## src/rtl/ras_ckpt.sv

```systemverilog
// Return-address stack with checkpoint/restore for speculative fetch.
// A circular array holds return addresses; ptr/cnt can be snapshotted and restored after a flush.
module ras_ckpt #(
  parameter int DEPTH = 8,
  parameter int VA_W  = 32,
  parameter int PTR_W = $clog2(DEPTH),
  parameter int CNT_W = $clog2(DEPTH) + 1
) (
  input  logic             clk,
  input  logic             rst,
  input  logic             push_i,
  input  logic [VA_W-1:0]  push_addr_i,
  input  logic             pop_i,
  input  logic             restore_i,
  input  logic [PTR_W-1:0] restore_ptr_i,
  input  logic [CNT_W-1:0] restore_cnt_i,
  input  logic [VA_W-1:0]  restore_top_i,
  output logic [VA_W-1:0]  top_o,
  output logic             top_valid_o,
  output logic [PTR_W-1:0] ckpt_ptr_o,
  output logic [CNT_W-1:0] ckpt_cnt_o,
  output logic             overflow_o,
  output logic             underflow_o
);

  logic [VA_W-1:0]  mem [DEPTH];
  logic [PTR_W-1:0] ptr;
  logic [CNT_W-1:0] cnt;

  logic [PTR_W-1:0] ptr_n;
  logic [CNT_W-1:0] cnt_n;
  logic             wr_en;
  logic [PTR_W-1:0] wr_idx;
  logic [VA_W-1:0]  wr_data;
  logic             ovf_n;
  logic             udf_n;
  logic             empty;
  logic             full;

  function automatic logic [CNT_W-1:0] clamp_cnt(input logic [CNT_W-1:0] c);
    if (c > CNT_W'(DEPTH)) return CNT_W'(DEPTH);
    return c;
  endfunction

  assign empty = (cnt == '0);
  assign full  = (cnt == CNT_W'(DEPTH));

  // Request resolution: restore beats push/pop; an empty push+pop degenerates to push.
  always_comb begin
    ptr_n   = ptr;
    cnt_n   = cnt;
    wr_en   = 1'b0;
    wr_idx  = ptr;
    wr_data = push_addr_i;
    ovf_n   = 1'b0;
    udf_n   = 1'b0;
    if (restore_i) begin
      ptr_n   = restore_ptr_i;
      cnt_n   = clamp_cnt(restore_cnt_i);
      wr_en   = (cnt_n != '0);
      wr_idx  = restore_ptr_i;
      wr_data = restore_top_i;
    end else if (push_i && pop_i && !empty) begin
      wr_en  = 1'b1;
      wr_idx = ptr;
    end else if (push_i) begin
      ptr_n  = ptr + PTR_W'(1);
      wr_en  = 1'b1;
      wr_idx = ptr_n;
      if (full) ovf_n = 1'b1;
      else      cnt_n = cnt + CNT_W'(1);
    end else if (pop_i) begin
      if (empty) begin
        udf_n = 1'b1;
      end else begin
        ptr_n = ptr - PTR_W'(1);
        cnt_n = cnt - CNT_W'(1);
      end
    end
  end

  // State update; reset also clears the array so a restored stale pointer reads zero.
  always_ff @(posedge clk) begin
    if (rst) begin
      ptr         <= '0;
      cnt         <= '0;
      overflow_o  <= 1'b0;
      underflow_o <= 1'b0;
      for (int i = 0; i < DEPTH; i++) mem[i] <= '0;
    end else begin
      ptr         <= ptr_n;
      cnt         <= cnt_n;
      overflow_o  <= ovf_n;
      underflow_o <= udf_n;
      if (wr_en) mem[wr_idx] <= wr_data;
    end
  end

  assign top_o       = mem[ptr];
  assign top_valid_o = !empty;
  assign ckpt_ptr_o  = ptr;
  assign ckpt_cnt_o  = cnt;

endmodule

```

## config.mk

```make
export PLATFORM = asap7
export DESIGN_NAME = ras_ckpt
export DESIGN_NICKNAME = d
export VERILOG_FILES = /design/src/rtl/ras_ckpt.sv
export SDC_FILE = /design/constraint.sdc
export NUM_CORES = 1
export LEC_CHECK = 0
export BUFFER_PORTS_ARGS = -buffer_cell BUFx2_ASAP7_75t_R
export CORE_MARGIN = 1.2
export CORE_UTILIZATION = 40
export CORNER = WC
export DETAILED_ROUTE_END_ITERATION = 7
export GPL_TIMING_DRIVEN = 1
export PLACE_DENSITY = 0.55
export SLEW_MARGIN = 20
export SYNTH_ARGS = -nofsm -noshare
export SYNTH_HDL_FRONTEND = slang
export SYNTH_SLANG_ARGS = --single-unit
```

## constraint.sdc

```tcl
# times in ps, capacitances in fF
create_clock -name clk -period 730 [get_ports clk]
set_input_delay 36.5 -clock clk [delete_from_list [all_inputs] [get_ports clk]]
set_output_delay 36.5 -clock clk [all_outputs]
set_load 5 [all_outputs]
```

* Yosys cells after proc, flatten, opt, wreduce, memory -nomap -nowiden
Memories as Yosys holds them, arrays and structs flattened. A register that Yosys moved wholly into a read port is not among the register bits. Index checks and enable logic that the tools add are counted.
Word-level totals: register bits after elaboration 9, bits in writable memories 256, input bits 76, output and inout port bits 42, logic and storage cells 62, memories kept 1
Memories:
- mem | depth 8, bits a word 32, rd ports 1, clocked after memory_dff 1, write ports 8, line 26 | logic [VA_W-1:0] mem [DEPTH];
Cells by class: $add $sub $neg 4, magnitude comparators 1, equal/unequal tests 4, muxes and demuxes 35, bitwise gates (word level) 2, reduce and logical (&&, ||, !) cells 11
Operators with widths (count):
- 2-to-1 mux 32 bit | 2
- 2-to-1 mux 4 bit | 9
- 2-to-1 mux 3 bit | 11
- OR reduction 32 bit | 1
- 2-to-1 mux 1 bit | 13
- != test 3 bit, second input constant | 2
- OR reduction 5 bit | 1
- adder 4 x 1 -> 4 bit, second input constant | 1
- equality test 4 bit, second input constant | 1
- > comparator 4 bit, second input constant | 1
- logical NOT 4 bit | 1
- AND reduction 4 bit | 1
- nonzero test 4 bit | 1
- OR reduction 4 bit | 1
- subtractor 4 x 1 -> 4 bit, second input constant | 1
- adder 3 x 1 -> 3 bit, second input constant | 1
- AND reduction 3 bit | 1
- nonzero test 3 bit | 1
- subtractor 3 x 1 -> 3 bit, second input constant | 1
- logical AND 1 bit | 2
- != test 2 bit, second input constant | 1
- inverter 1 bit | 2
- logical NOT 1 bit | 1

* Logic depth before layout (Yosys ltp)
Gate-level depths: netlist of run 1.
word-level depth 12, gate-level depth with buffers 10, gate-level depth less buffers 6

* Worst setup path before layout of run 1
Ideal clock, no wire load.
path type register to register, start reg cnt[2], in the netlist ckpt_cnt_o[2], end mem mem[4][10], arrival time 512.8 ps, setup slack 189.1 ps, stages on the path, launching flop included 11, path buffers 4, cell sequence DFFHQNx1 > AND4x1 > BUFx3 > OR4x1 > OA211x2 > OA211x2 > BUFx6f > BUFx6f > NAND3x2 > BUFx6f > AO21x2
RTL lines:
- start: declaration | line 28 | logic [CNT_W-1:0] cnt;
- start signal: assignment | line 92 | cnt <= cnt_n;
- end: declaration | line 26

==> flow_summary_export.csv, run 1 <==
group,metric,value,unit
floorplan,die_w,26.0,um
grt,grt_use_total,10.2,%
timing,finClkSkew,11.2,ps
status,outcome,"complete, no violations",
cells_and_area,finalNetCount,1925,
timing,holdWs,6.67,ps
cts,htreeDepth,1,
setup_path,rrSetupSlack,66,ps
setup_path,path_cells,"AND4x1 > OR4x1 > OA211x2 > OA211x2 > BUFx5 > AND4x1 > AO21x2",
grt,top_usage_layer,"M2",
placement,dp_hpwl,3360,um
setup_path,crit_path_end_kind,"flop",
grt,grt_pass1_vias,15506,
routing,drt_first_pass_iters,4,
cts,clk_pin_slew,24,ps
routing,routed_wl,5850,um
floorplan,initial_core_util,40.7,%
setup_path,timing.rr.start,"ckpt_cnt_o[2]",
setup_path,crit_required,826,ps
timing,fin_ws,65.7,ps
synth,yosysUniqueCellTypes,31,
routing,drcViolationCount,0,
synth,synth_nets,1929,
setup_path,path_max_fanout,81,
synth,syn_inst,1852,
power_and_ir_drop,intPower,0.602,mW
cts,numCtsBuffers,17,
setup_path,crit_end,"mem[6][19]",
power_and_ir_drop,power_density,3840,mW/mm2
cells_and_area,syn_to_final_growth,4.76,%
power_and_ir_drop,combPwrFrac,27.5,%
setup_path,slowest_delay,129,ps
power_and_ir_drop,switchingPower,0.286,mW
flow_run,drv_cap,0,
timing,hold_violations,0,
synth,ys_warn_count,1,
synth,synth.area.top_cells,"DFFHQNx1 35%, AND4x1 12%, NOR2x1 10%, AO21x1 8.1%, BUFx2 5.8%",
routing,final_antenna_net_count,0,
synth,avgSynthCellArea,0.120,um2
floorplan,fp.dieH,26.0,um
floorplan,fp.dieArea,673,um2
timing,rsz0062_at_grt,"false",
power_and_ir_drop,seqPwrFrac,43.7,%
timing,drv_slew,0,
placement,gp_congestion,0.537,
cts,postCtsSetupRepairBufs,0,
synth,async_reset_ff_share,0,%
timing,tightest_slew,246,ps
synth,synth-seq-cells,268,
synth,yosysTopAreaCellShare,35.2,%
routing,wire_per_inst,2.88,um
placement,dp_worst_setup_slack,77.7,ps
placement,numPortBuffers,117,
setup_path,crit_start,"ckpt_cnt_o[2]",
cells_and_area,multi_input_area,123,um2
cts,cts-resized-gates,0,
routing,via_count,16802,
floorplan,row_count,86,
synth,synth_top_area_cell,"DFFHQNx1",
power_and_ir_drop,p_sw_share,32.1,%
floorplan,ioPinCount,118,
cells_and_area,drive_above_1_share,30.3,%
synth,yosysSeqAreaShare,35.2,%
grt,grt.overflow.total,0,
grt,globalRoutem2Util,25.7,%
timing,slew-limit-headroom,23.0,%
power_and_ir_drop,p_leak,3070,nW
cts,clock_path_buffers,3,
setup_path,r2r_end,"mem[6][19]",
timing,setup_viol,0,
setup_path,crit_arrival,760,ps
grt,grt_max_degree,89,
routing,viasPerCell,8.29,
cells_and_area,num-fill-cells,2807,
cts,clock-sinks,268,
power_and_ir_drop,clkPwrFrac,28.8,%
cts,hold_buffers,7,
hold_path,hold_path_class,"primary input to flop",
timing,tns,0,ps
power_and_ir_drop,ir_drop,1.33,mV
cells_and_area,ff_latch_area,78.2,um2
timing,fin_crit,664,ps
setup_path,crit_path_start_kind,"flop",
grt,grt_pass1_wl,8810,um
timing,clock.fmax,1.51,GHz
floorplan,core,545,um2
cts,cts_tree,"built",
synth,synthesis.area,222,um2
setup_path,cp_slowest_cell,"BUFx5",
timing,fin_crit_sh,91.0,%
grt,gr-usage-m3,20.4,%
cts,worstSkewPairLatency,121,ps
power_and_ir_drop,finalPower,0.892,mW
synth,synth_flop_cell,"DFFHQNx1",
cts,root_buffer,"BUFx8",
cells_and_area,diodes,0,
routing,drt_first_iter_violations,301,
setup_path,path_class,"flop to flop",
setup_path,reg2regPathDepth,7,
grt,grtUsagem4,1.95,%
-- layer usage --
layer | vias up | wire, um
M1 | 6428 | -
M2 | 9440 | 2490
M7 | - | 0
M5 | 0 | 87
M6 | 0 | 0
M3 | 860 | 2780
M4 | 74 | 486
-- through the flow --
stage	util, %	std cells	cell area, um2
2_1_floorplan	-	1852	222
3_3_place_gp	41.2	1988	225
3_5_place_dp	41.3	1992	225
4_1_cts	42.5	2026	232
5_1_grt	42.6	2028	232
6_report	42.6	2028	232
-- cell usage in the layout (no fill, tap or decap), types with 2 or more instances in the layout --
master / netlist / layout
BUFx5: 0 / 12
AND4x1: 258 / 258
NOR2x1: 264 / 264
INVx3: 0 / 3
BUFx8: 0 / 4
XNOR2x2: 5 / 5
INVx1: 114 / 110
OA211x2: 107 / 107
DFFHQNx1: 268 / 265
INVx5: 0 / 2
OA21x2: 38 / 38
AO21x2: 120 / 120
AO21x1: 206 / 206
AND2x2: 37 / 37
INVx2: 2 / 5
DFFHQNx3: 0 / 2
AND3x1: 4 / 4
OR4x1: 2 / 2
BUFx10: 0 / 7
NAND2x1: 100 / 100
OR2x2: 36 / 36
BUFx16f: 0 / 14
OAI21x1: 38 / 38
BUFx2: 175 / 149
NAND3x2: 4 / 4
BUFx6f: 8 / 9
OR3x1: 40 / 40
BUFx3: 16 / 5
-- registers in the layout (all words and copies together), names as in the netlist, named ones only --
signal / count
overflow_o: 1
underflow_o: 1
mem: 256
ckpt_ptr_o: 3
ckpt_cnt_o: 4
-- worst min-delay path by stage --
| stage | slack, ps | cells after the start | end | startpoint |
|---|---|---|---|---|
| 2_1_floorplan | 40 | 1 | underflow_o | pop_i |
| 3_3_place_gp | 76 | 2 | underflow_o | pop_i |
| 3_5_place_dp | 74 | 2 | underflow_o | pop_i |
| 4_1_cts | 1 | 3 | flop | restore_ptr_i[1] |
| 5_1_grt | 3 | 3 | flop | restore_ptr_i[1] |
| 6_report | 7 | 3 | flop | restore_ptr_i[1] |
-- layout make-up --
class	count	area share, %
Clock buffer	23	2.53
Clock inverter	4	0.151
Inverter	116	2.23
Multi-Input combinational cell	1267	52.9
Sequential cell	268	33.7
Tap cell	172	2.16
Timing Repair Buffer	178	6.39
-- critical path: cells and delay by family (launching register included) --
family	cells	cell delay, ps
flip-flops	1	106
AO/OA/AOI/OAI	3	155
AND/OR/NAND/NOR	3	222
buffers and inverters	1	129
-- logic make-up after synthesis --
| kind of cell | Yosys count | synth area share [%] |
|---|---|---|
| compound gates | 513 | 23.3 |
| buf+inv | 317 | 9.38 |
| simple gates | 747 | 31.6 |
| fa+ha+maj | 1 | 0.0920 |
| xor+xnor | 6 | 0.434 |
| flops | 268 | 35.2 |
-- power groups by stage --
stage / clock network, mW / registers [mW] / logic, mW
floorplan: 0 / 0.397 / 0.204
global placement: 0 / 0.401 / 0.242
detailed placement: 0 / 0.401 / 0.243
CTS: 0.259 / 0.390 / 0.244
global route: 0.269 / 0.391 / 0.256
finish: 0.257 / 0.390 / 0.245
-- cell usage after synthesis, types with 5 or more instances --
library cell / n
DFFHQNx1: 268
NOR2x1: 264
AND4x1: 258
AO21x1: 206
BUFx2: 175
AO21x2: 120
INVx1: 114
OA211x2: 107
NAND2x1: 100
OR3x1: 40
OA21x2: 38
OAI21x1: 38
AND2x2: 37
OR2x2: 36
BUFx3: 16
BUFx6f: 8
XNOR2x2: 5
Power figures use the tool's default switching activity.
==> inputs of run 2 (changes only) <==
Settings changed: ABC_CLOCK_PERIOD_IN_PS set to 721.
Clock period 730 ps to 721 ps, I/O delays scaled along.
==> run 2 against run 1 <==
Utilization up 0.61 points. Sequential cell count stayed put. First-iteration DRC count is 5.0% lower. Die area unchanged. Global-route usage hardly changed. Via count increased by 1.2%. Final cell count is 0.69% higher. Power grew 4.4%. Register-to-register slack improved by 6 ps. Sequential power is 1% higher.
==> flow_summary_export.csv, run 2 (synthesis results as in run 1) <==
group,metric,value,unit
hold_path,whs_path_depth,3,
power_and_ir_drop,ir_drop,1.70,mV
cells_and_area,multi_input_area,123,um2
setup_path,crit_arrival,621,ps
setup_path,r2r_end,"mem[4][13]",
cells_and_area,finalNetCount,1937,
cts,clock-sinks,268,
cells_and_area,drive_above_1_share,30.9,%
routing,viasPerCell,8.32,
timing,holdWs,6.10,ps
cts,root_buffer,"BUFx8",
power_and_ir_drop,power_density,3950,mW/mm2
timing,tns,0,ps
routing,drt_first_iter_violations,286,
cts,cts_tree,"built",
cells_and_area,layout_common_cells,"265 x DFFHQNx1, 264 x NOR2x1, 258 x AND4x1",
hold_path,worstHoldStart,"restore_ptr_i[1]",
power_and_ir_drop,p_leak,3150,nW
hold_path,hold_path_class,"primary input to flop",
timing,clock.fmax,1.52,GHz
timing,drv_slew,0,
routing,wire_per_inst,2.87,um
cells_and_area,syn_to_final_growth,6.26,%
placement,gp_congestion,0.540,
floorplan,ioPinCount,118,
grt,grt_use_total,10.2,%
cts,cts-resized-gates,0,
routing,via_count,16997,
timing,fin_crit_sh,91.1,%
cts,worstSkewPairLatency,122,ps
cells_and_area,largest_reg_flops,256,
timing,hold_violations,0,
timing,setup_viol,0,
cts,postCtsSetupRepairBufs,0,
floorplan,fp.dieArea,673,um2
placement,dp_hpwl,3440,um
cts,numCtsBuffers,17,
setup_path,reg2regPathDepth,8,
floorplan,core,545,um2
timing,slew-limit-headroom,29.0,%
flow_run,drv_cap,0,
grt,grt.overflow.total,0,
setup_path,rrSetupSlack,72,ps
setup_path,slowest_delay,158,ps
floorplan,die_w,26.0,um
timing,fin_crit,657,ps
setup_path,critical_path.top_delay_family,"buffers and inverters",
routing,drt_first_pass_iters,4,
cells_and_area,postLayoutCoreUtil,43.2,%
setup_path,cp_slowest_cell,"DFFHQNx3",
setup_path,path_cells,"BUFx6f > BUFx6f > OA211x2 > OR3x1 > OA21x2 > BUFx2",
setup_path,crit_required,685,ps
setup_path,path_class,"flop to output port",
placement,numPortBuffers,117,
cells_and_area,top_register,"mem",
timing,finClkSkew,10.4,ps
cts,hold_buffers,7,
cts,clock_path_buffers,3,
floorplan,row_count,86,
timing,rsz0062_at_grt,"false",
routing,final_antenna_net_count,0,
cells_and_area,num-fill-cells,2683,
grt,grt_pass1_vias,15254,
cts,htreeDepth,1,
status,outcome,"complete, no violations",
timing,tightest_slew,227,ps
setup_path,cp_common_cell,"BUFx6f",
floorplan,initial_core_util,40.7,%
setup_path,path_max_fanout,29,
setup_path,timing.rr.start,"ckpt_cnt_o[2]",
cts,clk_pin_slew,23,ps
cells_and_area,diodes,0,
setup_path,crit_path_start_kind,"flop",
cells_and_area,final_common_cell,"DFFHQNx1",
setup_path,crit_path_end_kind,"output port",
grt,grt_pass1_wl,8760,um
routing,drcViolationCount,0,
routing,routed_wl,5850,um
grt,grt_max_degree,73,
cells_and_area,ff_latch_area,78.2,um2
floorplan,fp.dieH,26.0,um
setup_path,crit_buf_inv,3,
-- run 2: changes by cell type in the layout (fill, tap and decap cells not counted) --
cell     change
BUFx6f      +10
BUFx2        -7
BUFx16f      +1
BUFx4f       +1
BUFx5        -2
INVx6        +1
INVx3        -1
BUFx3        +5
BUFx10       +4
BUFx24       +2
-- run 2: metrics by stage --
| stage | power, mW | std cells | area (um2) | setup WS, ps |
|---|---|---|---|---|
| floorplan | 0.608 | 1852 | 222 | 180 |
| global placement | 0.654 | 1993 | 225 | 64.6 |
| detailed placement | 0.654 | 1998 | 226 | 64.8 |
| CTS | 0.930 | 2034 | 234 | 60.5 |
| global route | 0.955 | 2042 | 236 | 43.9 |
| finish | 0.931 | 2042 | 236 | 64.0 |
-- run 2: how the worst max path moves through the flow --
stage	from	endpoint	depth (start not counted)
after floorplan	ckpt_cnt_o[2]	mem[4][10]	10
after global placement	ckpt_cnt_o[2]	mem[2][19]	6
after detailed placement	ckpt_cnt_o[2]	mem[0][15]	6
after CTS	ckpt_cnt_o[2]	mem[0][24]	6
after global routing	flop	top_o[19]	6
final	flop	top_o[6]	6
-- run 2: power breakdown --
group / leakage [nW] / total [mW] / internal, mW / switching (mW)
clock: 151 / 0.284 / 0.155 / 0.129
combinational: 2300 / 0.252 / 0.100 / 0.149
sequential: 693 / 0.395 / 0.378 / 0.0164
-- run 2: cell type report --
class                      count  area share, %
timing repair buffer         190           7.35
clock buffer                  25           2.84
inverter                     116           2.20
sequential                   268           33.2
multi-input combinational   1267           52.1
tap                          172           2.13
clock inverter                 4          0.167
-- run 2: tightest hold or removal path: cells and delay by family --
kind / cells / cell delay [ps]
compound gates: 1 / 38
buf+inv: 1 / 19
simple gates: 1 / 30
-- run 2: metal layers --
metal / GRT usage, % / share of wire, % / routed length [um]
M2: 25.1 / 42 / 2440
M3: 20.7 / 48 / 2800
M4: 2.15 / 8.9 / 522
M5: 1.27 / 1.6 / 91
M6: 0 / 0 / 0
M7: 0 / 0 / 0
